## src/rtl/alarm_ctrl_if.sv

```systemverilog
// Alarm clock controller bus: switch/button/tick inputs and display/status outputs.
interface alarm_ctrl_if;
    logic       tick_1hz;
    logic       alarm_en;
    logic       set_time;
    logic       set_alarm;
    logic       btn_hour;
    logic       btn_min;
    logic       btn_snooze;
    logic       hourten;
    logic [3:0] hour;
    logic [2:0] minten;
    logic [3:0] min;
    logic       ring;
    logic [2:0] state;

    modport master (
        output tick_1hz, alarm_en, set_time, set_alarm, btn_hour, btn_min, btn_snooze,
        input  hourten, hour, minten, min, ring, state
    );

    modport slave (
        input  tick_1hz, alarm_en, set_time, set_alarm, btn_hour, btn_min, btn_snooze,
        output hourten, hour, minten, min, ring, state
    );
endinterface

```

## src/rtl/alarm_ctrl.sv

```systemverilog
// Alarm clock sequencing: 12-hour BCD timekeeping, alarm register, mode FSM
// (run / set time / set alarm / ringing / snooze) and display source select.
//
//  state     | meaning
//  ----------+-------------------------------------------------
//  RUN       | clock runs, alarm compared on minute rollover
//  SET_TIME  | time frozen (sec held 0), buttons edit the time
//  SET_ALARM | clock runs, buttons edit the alarm, alarm shown
//  RINGING   | ring asserted, timeout counts minutes
//  SNOOZE    | ring off, counts down minutes before re-ringing
module alarm_ctrl #(
    parameter int SEC_PER_MIN      = 60,
    parameter int SNOOZE_MIN       = 5,
    parameter int RING_TIMEOUT_MIN = 10
) (
    input  logic         CLK100MHZ,
    input  logic         rst,
    alarm_ctrl_if.slave  bus
);
    localparam int SEC_W = (SEC_PER_MIN > 1) ? $clog2(SEC_PER_MIN) : 1;
    localparam int SNZ_W = $clog2(SNOOZE_MIN + 1);
    localparam int TO_W  = $clog2(RING_TIMEOUT_MIN + 1);

    typedef enum logic [2:0] {
        RUN       = 3'd0,
        SET_TIME  = 3'd1,
        SET_ALARM = 3'd2,
        RINGING   = 3'd3,
        SNOOZE    = 3'd4
    } state_t;

    typedef struct packed {
        logic       ht;
        logic [3:0] h;
        logic [2:0] mt;
        logic [3:0] m;
    } hm_t;

    localparam hm_t TIME_RST  = '{ht: 1'b1, h: 4'd2, mt: 3'd0, m: 4'd0};
    localparam hm_t ALARM_RST = '{ht: 1'b0, h: 4'd6, mt: 3'd0, m: 4'd0};

    // 12-hour BCD hour increment: 09 -> 10, 12 -> 01.
    function automatic hm_t inc_hour(hm_t t);
        hm_t r = t;
        if (t.ht && t.h == 4'd2) begin
            r.ht = 1'b0;
            r.h  = 4'd1;
        end else if (t.h == 4'd9) begin
            r.ht = 1'b1;
            r.h  = 4'd0;
        end else begin
            r.h = t.h + 4'd1;
        end
        return r;
    endfunction

    // BCD minute increment; carry selects whether 59 -> 00 bumps the hour.
    function automatic hm_t inc_min(hm_t t, logic carry);
        hm_t r = t;
        if (t.m != 4'd9) begin
            r.m = t.m + 4'd1;
        end else begin
            r.m = 4'd0;
            if (t.mt != 3'd5) begin
                r.mt = t.mt + 3'd1;
            end else begin
                r.mt = 3'd0;
                if (carry) r = inc_hour(r);
            end
        end
        return r;
    endfunction

    state_t           state_q, state_d;
    logic [SEC_W-1:0] sec_q, sec_d;
    hm_t              time_q, time_d, alarm_q, alarm_d;
    logic [SNZ_W-1:0] snz_q, snz_d;
    logic [TO_W-1:0]  to_q, to_d;
    logic             prev_hour, prev_min, prev_snooze;
    logic             edge_hour, edge_min, edge_snooze;
    logic             rollover;
    hm_t              disp_d, disp_q;
    logic             ring_d, ring_q;

    assign edge_hour   = bus.btn_hour   & ~prev_hour;
    assign edge_min    = bus.btn_min    & ~prev_min;
    assign edge_snooze = bus.btn_snooze & ~prev_snooze;
    assign rollover    = bus.tick_1hz && (state_q != SET_TIME) &&
                         (sec_q == SEC_W'(SEC_PER_MIN - 1));

    // State register.
    always_ff @(posedge CLK100MHZ or posedge rst) begin
        if (rst) state_q <= RUN;
        else     state_q <= state_d;
    end

    // Next time/alarm values: seconds counting, minute carry, and button edits in the set modes.
    always_comb begin
        sec_d   = sec_q;
        time_d  = time_q;
        alarm_d = alarm_q;
        if (state_q == SET_TIME) begin
            sec_d = '0;
            if (edge_hour) time_d = inc_hour(time_d);
            if (edge_min)  time_d = inc_min(time_d, 1'b0);
        end else begin
            if (rollover) begin
                sec_d  = '0;
                time_d = inc_min(time_q, 1'b1);
            end else if (bus.tick_1hz) begin
                sec_d = sec_q + SEC_W'(1);
            end
            if (state_q == SET_ALARM) begin
                if (edge_hour) alarm_d = inc_hour(alarm_d);
                if (edge_min)  alarm_d = inc_min(alarm_d, 1'b0);
            end
        end
    end

    // Next-state logic with snooze and ring-timeout minute counters; switches override everything.
    always_comb begin
        state_d = state_q;
        snz_d   = snz_q;
        to_d    = to_q;
        if (bus.set_time) begin
            state_d = SET_TIME;
        end else if (bus.set_alarm) begin
            state_d = SET_ALARM;
        end else begin
            case (state_q)
                SET_TIME, SET_ALARM: state_d = RUN;
                RUN: begin
                    if (bus.alarm_en && rollover && time_d == alarm_q) begin
                        state_d = RINGING;
                        to_d    = '0;
                    end
                end
                RINGING: begin
                    if (!bus.alarm_en) begin
                        state_d = RUN;
                    end else if (edge_snooze) begin
                        state_d = SNOOZE;
                        snz_d   = SNZ_W'(SNOOZE_MIN);
                    end else if (rollover) begin
                        to_d = to_q + TO_W'(1);
                        if (to_d == TO_W'(RING_TIMEOUT_MIN)) state_d = RUN;
                    end
                end
                SNOOZE: begin
                    if (!bus.alarm_en) begin
                        state_d = RUN;
                    end else if (rollover) begin
                        snz_d = snz_q - SNZ_W'(1);
                        if (snz_d == '0) begin
                            state_d = RINGING;
                            to_d    = '0;
                        end
                    end
                end
                default: state_d = RUN;
            endcase
        end
    end

    // Output decode from the next state so the registered outputs track the cycle of change.
    always_comb begin
        disp_d = (state_d == SET_ALARM) ? alarm_d : time_d;
        ring_d = (state_d == RINGING);
    end

    // Datapath registers; button history resets high so a button held through reset gives no edge.
    always_ff @(posedge CLK100MHZ or posedge rst) begin
        if (rst) begin
            sec_q       <= '0;
            time_q      <= TIME_RST;
            alarm_q     <= ALARM_RST;
            snz_q       <= '0;
            to_q        <= '0;
            prev_hour   <= 1'b1;
            prev_min    <= 1'b1;
            prev_snooze <= 1'b1;
        end else begin
            sec_q       <= sec_d;
            time_q      <= time_d;
            alarm_q     <= alarm_d;
            snz_q       <= snz_d;
            to_q        <= to_d;
            prev_hour   <= bus.btn_hour;
            prev_min    <= bus.btn_min;
            prev_snooze <= bus.btn_snooze;
        end
    end

    // Registered display and ring outputs.
    always_ff @(posedge CLK100MHZ or posedge rst) begin
        if (rst) begin
            disp_q <= TIME_RST;
            ring_q <= 1'b0;
        end else begin
            disp_q <= disp_d;
            ring_q <= ring_d;
        end
    end

    assign bus.hourten = disp_q.ht;
    assign bus.hour    = disp_q.h;
    assign bus.minten  = disp_q.mt;
    assign bus.min     = disp_q.m;
    assign bus.ring    = ring_q;
    assign bus.state   = state_q;
endmodule
```

## src/flat_wrapper.sv

```systemverilog
// flat-port wrapper written by rule: the top's interface ports become plain ports
module alarm_ctrl_flat 
#(
    parameter int SEC_PER_MIN      = 60,
    parameter int SNOOZE_MIN       = 5,
    parameter int RING_TIMEOUT_MIN = 10
)
  (CLK100MHZ, rst, bus_tick_1hz, bus_alarm_en, bus_set_time, bus_set_alarm, bus_btn_hour, bus_btn_min, bus_btn_snooze, bus_hourten, bus_hour, bus_minten, bus_min, bus_ring, bus_state);
  alarm_ctrl_if bus_i ();
  input  logic CLK100MHZ;
  input  logic rst;
  input wire logic [$bits(bus_i.tick_1hz)-1:0] bus_tick_1hz;
  input wire logic [$bits(bus_i.alarm_en)-1:0] bus_alarm_en;
  input wire logic [$bits(bus_i.set_time)-1:0] bus_set_time;
  input wire logic [$bits(bus_i.set_alarm)-1:0] bus_set_alarm;
  input wire logic [$bits(bus_i.btn_hour)-1:0] bus_btn_hour;
  input wire logic [$bits(bus_i.btn_min)-1:0] bus_btn_min;
  input wire logic [$bits(bus_i.btn_snooze)-1:0] bus_btn_snooze;
  output wire logic [$bits(bus_i.hourten)-1:0] bus_hourten;
  output wire logic [$bits(bus_i.hour)-1:0] bus_hour;
  output wire logic [$bits(bus_i.minten)-1:0] bus_minten;
  output wire logic [$bits(bus_i.min)-1:0] bus_min;
  output wire logic [$bits(bus_i.ring)-1:0] bus_ring;
  output wire logic [$bits(bus_i.state)-1:0] bus_state;
  assign bus_i.tick_1hz = bus_tick_1hz;
  assign bus_i.alarm_en = bus_alarm_en;
  assign bus_i.set_time = bus_set_time;
  assign bus_i.set_alarm = bus_set_alarm;
  assign bus_i.btn_hour = bus_btn_hour;
  assign bus_i.btn_min = bus_btn_min;
  assign bus_i.btn_snooze = bus_btn_snooze;
  assign bus_hourten = bus_i.hourten;
  assign bus_hour = bus_i.hour;
  assign bus_minten = bus_i.minten;
  assign bus_min = bus_i.min;
  assign bus_ring = bus_i.ring;
  assign bus_state = bus_i.state;
  alarm_ctrl #(.SEC_PER_MIN(SEC_PER_MIN), .SNOOZE_MIN(SNOOZE_MIN), .RING_TIMEOUT_MIN(RING_TIMEOUT_MIN)) u_core (.CLK100MHZ(CLK100MHZ), .rst(rst), .bus(bus_i));
endmodule
```

## config.mk

```make
export PLATFORM = ihp-sg13g2
export DESIGN_NAME = alarm_ctrl_flat
export DESIGN_NICKNAME = d
export VERILOG_FILES = /design/src/rtl/alarm_ctrl_if.sv /design/src/rtl/alarm_ctrl.sv /design/src/flat_wrapper.sv
export SDC_FILE = /design/constraint.sdc
export NUM_CORES = 1
export LEC_CHECK = 0
export BUFFER_PORTS_ARGS = -buffer_cell sg13g2_buf_2
export CORE_ASPECT_RATIO = 0.7
export CORE_MARGIN = 24
export CORE_UTILIZATION = 55
export CTS_BUF_LIST = sg13g2_buf_4 sg13g2_buf_8
export CTS_CLUSTER_DIAMETER = 150
export DETAILED_ROUTE_END_ITERATION = 7
export MAX_ROUTING_LAYER = Metal4
export PLACE_DENSITY = 0.82
export SLEW_MARGIN = 5
export SYNTH_ARGS = -nofsm -noshare
export SYNTH_HDL_FRONTEND = slang
export SYNTH_SLANG_ARGS = --single-unit
```

## constraint.sdc

```tcl
create_clock -name CLK100MHZ -period 1.8 [get_ports CLK100MHZ]
set_clock_uncertainty 0.05 [all_clocks]
set_input_delay 0.36 -clock CLK100MHZ [delete_from_list [all_inputs] [get_ports CLK100MHZ]]
set_output_delay 0.36 -clock CLK100MHZ [all_outputs]
set_load 0.05 [all_outputs]
```

==> run summary, run 1 <==
Outcome -> finished clean
DP HPWL -> 9400 µm
Yosys Warn Count -> 1
Clk pwr share -> 12.2%
Initial core utilization -> 57.1%
Total iterations of the first detailed-routing run -> 4
WHS -> 0.193 ns
Pins Over Slew Limit -> 0
DRC -> 0
Max-fanout violation count -> 0
Crit end category -> register
Tightest Pin Transition -> 0.492 ns
Cell Area, Synth -> 0.00638 mm²
Worst hold path class -> in2reg
Area grow syn2layout -> 13.4%
Global route overflow -> 0
Gr usage total -> 9.28%
Sink Count -> 56
Die Y -> 138 µm
RSZ-0062 raised after global routing -> yes
Port Buffers -> 24
P_sw -> 0.00116 W
WHS Path Cells -> 2
Worst-path clk slew -> 0.05 ns
# hold bufs at CTS -> 0
DR vias -> 3,276
GPL Wtd Cong -> 0.596
Most frequent cells in the layout -> buf_1, dfrbpq_1, buf_2
Initial antenna violation count -> 0
Syn Inst Count -> 421
Final Hold Fails -> 0
Synth cell types -> 35
Io pins -> 25
Via/cell ratio -> 6.25
Crit path largest cell delay -> 0.29 ns
WL/cell -> 23.5 µm
Clk Latency, worst-skew pair -> 0.24 ns
Share of cells above drive strength 1 -> 14.1%
Crit path max-delay family -> simple AND/OR/NAND/NOR gates
Max Root-Sink Buffers -> 2
Max-cap violations -> 0
R2R cell count -> 11
Final setup margin -> 0.0107 ns
Total power -> 0.00386 W
Max Clk Rate -> 559 MHz
R2R setup slack -> 0.01 ns
Hold worst-path end -> u_core.prev_snooze
Final setup fails -> 0
# nets final -> 528
Row count -> 23
Fin cells -> 524
Vias in the first global route -> 3,192
Buf+Inv Stages, Crit Path -> 3
WL final -> 12,300 µm
Share of the yosys chip area belonging to registers -> 43.0%
Combinational share of power -> 31.1%
Max FO, Critical Path -> 6
Crit share post-route -> 99.4%
Commonest non-fill, non-tap cell in the layout -> buf_1
Slew Limit Headroom -> 80.4%
Avg Inst Size Synth -> 15.2 µm²
# Taps -> 0
Hold path start -> bus_btn_snooze
Iteration-0 DRC Markers -> 306
Critical R2R Launch -> u_core.bus.state[0]
Switching share of total power -> 30.1%
Startpoint types -> register
Slowest CP cell -> and4_2
Kind of critical path -> reg2reg
Largest net degree at the start of global routing -> 9
Syn nets -> 430
Internal -> 0.00270 W
Yosys reg bits -> 56
Post-route minimum period -> 1.79 ns
End of the worst register-to-register path -> u_core.bus.state[0]
Chip width -> 177 µm
Placed insts -> 490
Clock root cell -> buf_4
Place WS -> -0.206 ns
PwrDens -> 534 mW/mm²
Worst path cell trace -> nor2b_2 -> nand2_2 -> buf_1 -> and3_1 -> a21oi_2 -> buf_1 -> buf_1 -> o21ai_1 -> a221oi_1 -> and4_2 -> a21o_1
Diodes inserted -> 0
First-pass GRT wire length -> 19,400 µm
Placeable Area -> 0.0112 mm²
WP data required -> 1.88 ns
Antenna viol nets, final -> 0
Leak Pwr -> 283 nW
CP dominant cell by count -> buf_1
Arrival @ worst endpoint -> 1.87 ns
DIE AREA -> 0.0244 mm²
Cts bufs inserted -> 9
H-tree levels -> 3
Share of power burned in registers -> 56.7%
CTS tree -> built
Peak VDD IR -> 0.00717 V
-- cell type report --
class	instances	area, µm²
multi-input cells	301	3180
fillers	571	3950
repair buffers	123	980
flip-flops and latches	56	2750
clock inverters	7	38.1
clock buffers	9	131
inverters	28	154
-- registers in the layout, indices dropped and copies added (netlist names) --
register            cells
u_core.alarm_q         12
u_core.time_q          12
u_core.sec_q            6
u_core.bus.hour         4
u_core.bus.min          4
u_core.to_q             4
u_core.bus.minten       3
u_core.bus.state        3
u_core.snz_q            3
u_core.bus.hourten      1
u_core.bus.ring         1
u_core.prev_hour        1
u_core.prev_min         1
u_core.prev_snooze      1
-- worst max path at each step --
stage / startpoint / to / slack, ns / depth (start not counted)
after floorplan: bus_tick_1hz / u_core.bus.state[0] / 0.005 / 10
after global placement: bus_tick_1hz / u_core.bus.state[1] / -0.16 / 10
after detailed placement: bus_tick_1hz / u_core.bus.state[0] / -0.21 / 10
after CTS: u_core.bus.state[0] / u_core.bus.state[0] / 0.005 / 9
after global routing: u_core.sec_q[5] / u_core.bus.ring / -0.11 / 11
final: u_core.bus.state[0] / u_core.bus.state[0] / 0.01 / 11
-- what timing repair did --
item / in CTS / in global routing
resized for setup: 3 / 19
endpoints found under the setup margin: 6 / 7
pin swaps: 5 / 25
setup buffers: 4 / 15
hold endpoints to repair: 0 / 0
-- cell usage after synthesis (all sizes together) --
library cell | instances | area share (%)
or2 | 4 | 0.57
a21oi | 27 | 3.8
a21o | 11 | 2.2
o21ai | 31 | 4.4
nor2b | 11 | 1.6
nor3 | 22 | 3.2
and3 | 4 | 0.80
a22oi | 6 | 1.0
and4 | 5 | 1.1
nand4 | 15 | 2.6
nand3b | 4 | 0.80
xnor2 | 14 | 3.2
or4 | 2 | 0.45
or3 | 4 | 0.80
nor4 | 11 | 2.4
nand2 | 31 | 3.6
buf | 36 | 5.9
a221oi | 4 | 0.91
mux2 | 14 | 4.0
nand3 | 19 | 2.7
dfrbpq | 56 | 43
inv | 28 | 2.4
nor2 | 33 | 3.8
nand2b | 12 | 1.8
xor2 | 6 | 1.4
and2 | 11 | 1.6
-- worst reg2reg max path, stage delays in order, from the launching register on --
cell      delay, ns
dfrbpq_2       0.21
nor2b_2        0.16
nand2_2        0.11
buf_1          0.09
and3_1         0.09
a21oi_2        0.08
buf_1          0.09
buf_1          0.09
o21ai_1        0.08
a221oi_1       0.21
and4_2         0.29
a21o_1         0.13
-- power by group through the flow --
stage / sequential, W / combinational [W] / clock, W
6_report: 0.00219 / 0.00120 / 0.000473
3_5_place_dp: 0.00220 / 0.00114 / 0
3_3_place_gp: 0.00219 / 0.00109 / 0
2_1_floorplan: 0.00224 / 0.000800 / 0
5_1_grt: 0.00221 / 0.00133 / 0.000530
4_1_cts: 0.00218 / 0.00115 / 0.000483
-- logic make-up (layout without fill, tap and decap cells) --
family	after synthesis	count (layout)	synth area share, %
muxes	14	14	3.98
DFF	56	56	43.0
and+or+nand+nor	188	188	27.9
AOI/OAI and AO/OA	79	79	12.4
xor gates and xnor gates	20	20	4.55
buffers and inverters	64	167	8.25
-- layer usage --
layer   vias up  wire, µm  global-route usage, %
Metal1     1688         -                      -
Metal2     1471      6150                   16.1
Metal3      117      5620                   11.2
Metal4        0       526                 0.0729
Metal5        -         0                      -
-- metrics by stage --
stage / TNS (ns) / area [µm²] / util (%)
6_report: 0 / 7230 / 64.7
5_1_grt: -0.557 / 7230 / 64.7
4_1_cts: 0 / 7040 / 63.0
3_5_place_dp: -1.20 / 6840 / 61.1
3_3_place_gp: -0.877 / 6840 / 61.1
2_1_floorplan: 0 / 6390 / -
(Power assumes the default switching activity.)
==> inputs of run 2 (changes only) <==
--- a/config.mk
+++ b/config.mk
@@ -5,15 +5,18 @@
 export SDC_FILE = /design/constraint.sdc
 export NUM_CORES = 1
 export LEC_CHECK = 0
+export ABC_AREA = 1
 export BUFFER_PORTS_ARGS = -buffer_cell sg13g2_buf_2
+export CELL_PAD_IN_SITES_DETAIL_PLACEMENT = 1
+export CELL_PAD_IN_SITES_GLOBAL_PLACEMENT = 2
 export CORE_ASPECT_RATIO = 0.7
 export CORE_MARGIN = 24
-export CORE_UTILIZATION = 55
+export CORE_UTILIZATION = 36
 export CTS_BUF_LIST = sg13g2_buf_4 sg13g2_buf_8
 export CTS_CLUSTER_DIAMETER = 150
 export DETAILED_ROUTE_END_ITERATION = 7
 export MAX_ROUTING_LAYER = Metal4
-export PLACE_DENSITY = 0.82
+export PLACE_DENSITY = 0.83
 export SLEW_MARGIN = 5
 export SYNTH_ARGS = -nofsm -noshare
 export SYNTH_HDL_FRONTEND = slang
==> run summary, run 2 <==
Total iterations of the first detailed-routing run -> 4 (unchanged)
Max FO, Critical Path -> 5 (-1)
Area of the multi-input gates -> 0.00249 mm² (-22%)
Pins Over Slew Limit -> 0 (unchanged)
Yosys top cell area share -> 49.4% (+6.4 points)
Max Root-Sink Buffers -> 2 (unchanged)
Leak Pwr -> 482 nW (+70%)
Final Hold Fails -> 0 (unchanged)
Largest net degree at the start of global routing -> 9 (unchanged)
Simple-gate area share of the yosys netlist -> 34.1% (+6.2 points)
First-pass GRT wire length -> 18,300 µm (-5.4%)
Layout fillers -> 1,077 (+89%)
Post-route minimum period -> 1.72 ns (-0.0693 ns)
Hold path start -> bus_btn_min
Final instance area -> 0.00649 mm² (-10%)
PwrDens -> 614 mW/mm² (+15%)
Peak VDD IR -> 0.00841 V (+17%)
Mux contribution to synthesized area -> 1.34% (-2.6 points)
Diodes inserted -> 0 (unchanged)
R2R setup slack -> 0.08 ns (+0.07 ns)
Area grow syn2layout -> 16.8%
Worst-path clk slew -> 0.03 ns (-0.02 ns)
Placeable Area -> 0.0146 mm² (+30%)
# Taps -> 0 (unchanged)
GPL Wtd Cong -> 0.583 (-2.2%)
Tightest Pin Transition -> 0.304 ns (-0.189 ns)
Kind of critical path -> in2reg
Chip width -> 197 µm (+11%)
DP HPWL -> 9050 µm (-3.7%)
Crit end category -> register
Clk Latency, worst-skew pair -> 0.18 ns (-0.06 ns)
Post-synth top flop -> dfrbpq_1
H-tree levels -> 3 (unchanged)
R2R cell count -> 18 (+7)
Yosys reg bits -> 56 (unchanged)
Global route overflow -> 0 (unchanged)
DIE AREA -> 0.0299 mm² (+22%)
Fin cells -> 479 (-8.6%)
Iteration-0 DRC Markers -> 142 (-54%)
Initial antenna violation count -> 0 (unchanged)
Slew Limit Headroom -> 87.9% (+7.5 points)
Vias in the first global route -> 2,998 (-6.1%)
Share of cells above drive strength 1 -> 21.5% (+7.4 points)
# hold bufs at CTS -> 0 (unchanged)
Row count -> 26 (+13%)
Worst hold path class -> in2reg
# nets final -> 490 (-7.2%)
CTS tree -> built
XOR/XNOR share of the synthesized area -> 2.61% (-1.9 points)
Synth cell types -> 29 (-17%)
WP data required -> 1.81 ns (-0.07 ns)
Largest family of logic cells by synthesized area -> simple AND/OR/NAND/NOR gates
Compound-gate portion of the synthesized area -> 5.71% (-6.7 points)
RSZ-0062 raised after global routing -> yes
Hold worst-path end -> u_core.prev_min
Clock root cell -> buf_8
Most frequent cells in the layout -> nand2_1, inv_1, buf_1
Post-synth top cells -> nand2_1, inv_1, dfrbpq_1
Top-count cell post-synth -> nand2_1
Register Area -> 0.00276 mm² (+0.13%)
Initial core utilization -> 38.1% (-19 points)
DRC -> 0 (unchanged)
Yosys Warn Count -> 1 (unchanged)
Registers with the most flip-flops -> u_core.alarm_q (12), u_core.time_q (12), u_core.sec_q (6)
Startpoint types -> input port
Max-fanout violation count -> 0 (unchanged)
WHS Path Cells -> 2 (unchanged)
Io pins -> 25 (unchanged)
Syn nets -> 396 (-7.9%)
Crit path from -> bus_tick_1hz
WL/cell -> 23.9 µm (+1.9%)
Critical R2R Launch -> u_core.bus.state[0]
Avg Inst Size Synth -> 14.4 µm² (-5.3%)
Cts bufs inserted -> 9 (unchanged)
Total power -> 0.00398 W (+3.1%)
Via/cell ratio -> 5.67 (-9.4%)
Setup TNS -> 0 ns (unchanged)
Die Y -> 152 µm (+10%)
Port Buffers -> 24 (unchanged)
Crit share post-route -> 95.6% (-3.8 points)
Max Clk Rate -> 581 MHz (+4.0%)
DR vias -> 2,714 (-17%)
WL final -> 11,500 µm (-6.9%)
Max-cap violations -> 0 (unchanged)
Share of the yosys chip area belonging to registers -> 49.4% (+6.4 points)
Synth area leader -> dfrbpq_1
Antenna viol nets, final -> 0 (unchanged)
Outcome -> finished clean
Gr usage total -> 7.32% (-2.0 points)
Cell Area, Synth -> 0.00556 mm² (-13%)
Final setup fails -> 0 (unchanged)
Arrival @ worst endpoint -> 1.73 ns (-0.14 ns)
End of the worst register-to-register path -> u_core.bus.state[1]
Sink Count -> 56 (unchanged)
Placed insts -> 450 (-8.2%)
Syn Inst Count -> 387 (-8.1%)
Placed Instance Area -> 0.00605 mm² (-12%)
Commonest non-fill, non-tap cell in the layout -> nand2_1
Largest cells by area after synthesis -> dfrbpq_1, nand2_1, inv_1
run 2: changes by cell type in the layout (fill, tap and decap cells not counted), sizes merged, moves of 13 or more:
cell,previous run,this run
a21oi,27,13
nand3,19,32
buf,132,94
inv,35,63
o21ai,31,17
nand2,31,99
run 2: cell type report:
class,count,area share [%]
repair buffers,85,10.4
inverters,63,5.45
clock buffers,9,3.27
multi-input cells,266,38.4
flip-flops and latches,56,42.5
run 2: critical path, cell delays in order:
cell and delay, ns:
buf_2 0.06, nand2_2 0.05, nor2_2 0.08, nand2_2 0.07, nand2_2 0.07, nand2_2 0.11, nor2_2 0.14, nand3_1 0.15
nand2_2 0.07, nand2_2 0.05, nand2_2 0.03, nand2_2 0.06, nor2_2 0.07, nand4_1 0.11, buf_2 0.11, nand2_2 0.04
nand2_1 0.06, nand2_1 0.03
run 2: kinds of logic (layout without fill, tap and decap cells):
kind of cell / count (synthesis) / count (layout)
DFF: 56 / 56
buffers and inverters: 65 / 157
muxes: 4 / 4
and+or+nand+nor: 218 / 218
AOI/OAI and AO/OA: 34 / 34
xor gates and xnor gates: 10 / 10
run 2: through the flow:
step                      hold WS, ns  setup slack [ns]  util [%]
after floorplan                 0.230            0.0223         -
after global placement          0.246           -0.0629      41.5
after detailed placement        0.257            -0.121      41.5
after CTS                       0.229           0.00216      43.0
after global routing            0.220           -0.0591      44.5
final                           0.241            0.0800      44.5
run 2: worst max path at each step:
stage,to
after global routing,u_core.to_q[0]
after detailed placement,u_core.bus.state[1]
after global placement,u_core.bus.state[1]
after floorplan,u_core.to_q[0]
final,u_core.bus.state[1]
after CTS,u_core.bus.state[0]
run 2: power breakdown:
part           total (W)  internal [W]  switching (W)
sequential       0.00225       0.00210       0.000141
combinational    0.00106      0.000384       0.000679
clock           0.000675      0.000368       0.000306
total            0.00398       0.00286        0.00113
run 2: repair_timing:
action                                  in CTS  in global routing
resized for setup                            0                 25
setup buffers                                1                 19
endpoints found under the setup margin       2                  9
hold endpoints to repair                     0                  0
pin swaps                                    1                 21
run 2: routing by layer:
metal | share of wire (%) | wire [µm] | GRT usage, %
Metal4 | 1.1 | 128 | 0.0292
Metal3 | 48 | 5450 | 9.09
Metal2 | 51 | 5880 | 12.3
Metal5 | 0 | 0 | -
==> inputs of run 3 (changes only) <==
--- a/config.mk
+++ b/config.mk
@@ -5,13 +5,12 @@
 export SDC_FILE = /design/constraint.sdc
 export NUM_CORES = 1
 export LEC_CHECK = 0
-export ABC_AREA = 1
 export BUFFER_PORTS_ARGS = -buffer_cell sg13g2_buf_2
 export CELL_PAD_IN_SITES_DETAIL_PLACEMENT = 1
 export CELL_PAD_IN_SITES_GLOBAL_PLACEMENT = 2
 export CORE_ASPECT_RATIO = 0.7
 export CORE_MARGIN = 24
-export CORE_UTILIZATION = 36
+export CORE_UTILIZATION = 37
 export CTS_BUF_LIST = sg13g2_buf_4 sg13g2_buf_8
 export CTS_CLUSTER_DIAMETER = 150
 export DETAILED_ROUTE_END_ITERATION = 7
==> run summary, run 3 (synthesized netlist as in run 1, its figures left out) <==
Outcome -> finished, violations left
Violated checks -> setup timing
Area grow syn2layout -> 16.7% (about the same)
First-pass GRT wire length -> 22,400 µm (+22%)
Post-route minimum period -> 1.84 ns (+0.115 ns)
Placeable Area -> 0.0166 mm² (+14%)
Max Root-Sink Buffers -> 2 (unchanged)
WHS Path Cells -> 2 (unchanged)
Kind of critical path -> in2reg
# nets final -> 539 (+10%)
Max-fanout violation count -> 0 (unchanged)
Final setup fails -> 4 (+4)
# hold bufs at CTS -> 0 (unchanged)
R2R setup slack -> -0.03 ns (-0.11 ns)
DP HPWL -> 11,100 µm (+23%)
Arrival @ worst endpoint -> 1.85 ns (+0.12 ns)
WL/cell -> 26.3 µm (+10%)
Clock root cell -> buf_8
Crit share post-route -> 102% (+6.4 points)
Setup TNS -> -0.0839 ns (-0.0839 ns)
Antenna viol nets, final -> 0 (unchanged)
Place WS -> -0.248 ns (-0.127 ns)
Hold path start -> bus_btn_snooze
Initial core utilization -> 38.4% (+0.29 points)
WHS -> 0.270 ns (+0.0288 ns)
Final Hold Fails -> 0 (unchanged)
Routed Metal3 length -> 6540 µm (+20%)
Startpoint types -> input port
Clk Latency, worst-skew pair -> 0.18 ns (about the same)
Diodes inserted -> 0 (unchanged)
Port Buffers -> 24 (unchanged)
H-tree levels -> 3 (unchanged)
Leak Pwr -> 552 nW (+15%)
Registers with the most flip-flops -> u_core.alarm_q (12), u_core.time_q (12), u_core.sec_q (6)
Share of cells above drive strength 1 -> 14.0% (-7.5 points)
CTS tree -> built
Die Y -> 158 µm (+3.9%)
Row count -> 28 (+7.7%)
Chip width -> 205 µm (+4.3%)
Final core occ -> 44.8% (+0.30 points)
Commonest non-fill, non-tap cell in the layout -> buf_1
Vias in the first global route -> 3,532 (+18%)
Via/cell ratio -> 6.09 (+7.5%)
Worst hold path class -> in2reg
Slew Limit Headroom -> 82.5% (-5.4 points)
Largest net degree at the start of global routing -> 9 (unchanged)
Cts bufs inserted -> 9 (unchanged)
DRC -> 0 (unchanged)
# Taps -> 0 (unchanged)
Gr usage total -> 8.36% (+1.0 points)
Placed insts -> 498 (+11%)
Total iterations of the first detailed-routing run -> 4 (unchanged)
Final setup margin -> -0.0351 ns (-0.115 ns)
Global route overflow -> 0 (unchanged)
RSZ-0062 raised after global routing -> yes
Pins Over Slew Limit -> 0 (unchanged)
DR vias -> 3,254 (+20%)
Crit end category -> register
Sink Count -> 56 (unchanged)
Initial antenna violation count -> 0 (unchanged)
Peak VDD IR -> 0.00733 V (-13%)
Fin cells -> 534 (+11%)
Max Clk Rate -> 545 MHz (-6.3%)
End of the worst register-to-register path -> u_core.bus.state[1]
WL final -> 14,000 µm (+23%)
Max-cap violations -> 0 (unchanged)
DIE AREA -> 0.0324 mm² (+8.4%)
Worst-path clk slew -> 0.03 ns (about the same)
PwrDens -> 551 mW/mm² (-10%)
Metal4 WL post-DR -> 216 µm (+69%)
Most frequent cells in the layout -> buf_1, dfrbpq_1, buf_2
Critical R2R Launch -> u_core.bus.state[0]
Max FO, Critical Path -> 7 (+2)
R2R cell count -> 10 (-8)
Iteration-0 DRC Markers -> 205 (+44%)
Metal2 wire length -> 7290 µm (+24%)
GPL Wtd Cong -> 0.580 (-0.39%)
Io pins -> 25 (unchanged)
WP data required -> 1.81 ns (about the same)
Tightest Pin Transition -> 0.440 ns (+0.136 ns)
Hold worst-path end -> u_core.prev_snooze
## run 3: cell count changes in the layout (fill, tap and decap cells not counted), sizes merged, moves of 6 or more
cell    before  now
nand4        8   15
o21ai       17   31
nor2        40   33
xor2         0    6
nor4         3   11
and2         1   11
nand3       32   19
nand2b       2   12
buf         94  143
mux2         4   14
a21oi       13   27
inv         63   34
a21o         1   11
nand2       99   31
## run 3: routing by layer
metal	global-route usage, %	vias up	part of all wire, %
Metal5	-	-	0
Metal4	0	0	1.5
Metal3	10.2	48	47
Metal2	14.3	1492	52
Metal1	-	1714	-
## run 3: repair_timing
item | CTS | global route
setup buffers | 12 | 9
endpoints found under the setup margin | 7 | 8
pin swaps | 10 | 16
gates resized for setup | 8 | 14
## run 3: layout make-up
| type | instances | area (µm²) |
|---|---|---|
| clock buffer | 9 | 212 |
| clock inverter | 6 | 32.7 |
| fill | 1225 | 9170 |
| inverter | 28 | 154 |
| multi-input combinational | 301 | 3160 |
| sequential | 56 | 2750 |
| timing repair buffer | 134 | 1130 |
## run 3: worst max-delay path by stage
stage                                    from             endpoint
after detailed placement         bus_tick_1hz  u_core.bus.state[0]
after global routing      u_core.bus.state[2]  u_core.bus.state[1]
final                            bus_tick_1hz  u_core.bus.state[1]
after floorplan                  bus_tick_1hz  u_core.bus.state[0]
after global placement           bus_tick_1hz  u_core.bus.state[0]
after CTS                        bus_tick_1hz  u_core.bus.state[0]
## run 3: worst max-delay path, cell delays in order
cell      delay (ns)
buf_16          0.05
nand3_1         0.12
buf_2           0.11
nor3_2          0.11
buf_8           0.12
and4_1          0.15
o21ai_1         0.09
a21o_1          0.12
a221oi_1        0.21
and4_2          0.29
a21o_1          0.12
## run 3: metrics by stage
step / total power, W / area [µm²]
after detailed placement: 0.00337 / 6910
final: 0.00411 / 7450
after global placement: 0.00333 / 6910
after floorplan: 0.00304 / 6390
after CTS: 0.00411 / 7320
after global routing: 0.00433 / 7450
## run 3: report_power, final
group	total, W	switching [W]	internal (W)
logic	0.00124	0.000747	0.000494
clock network	0.000685	0.000306	0.000378
registers	0.00218	0.000151	0.00203
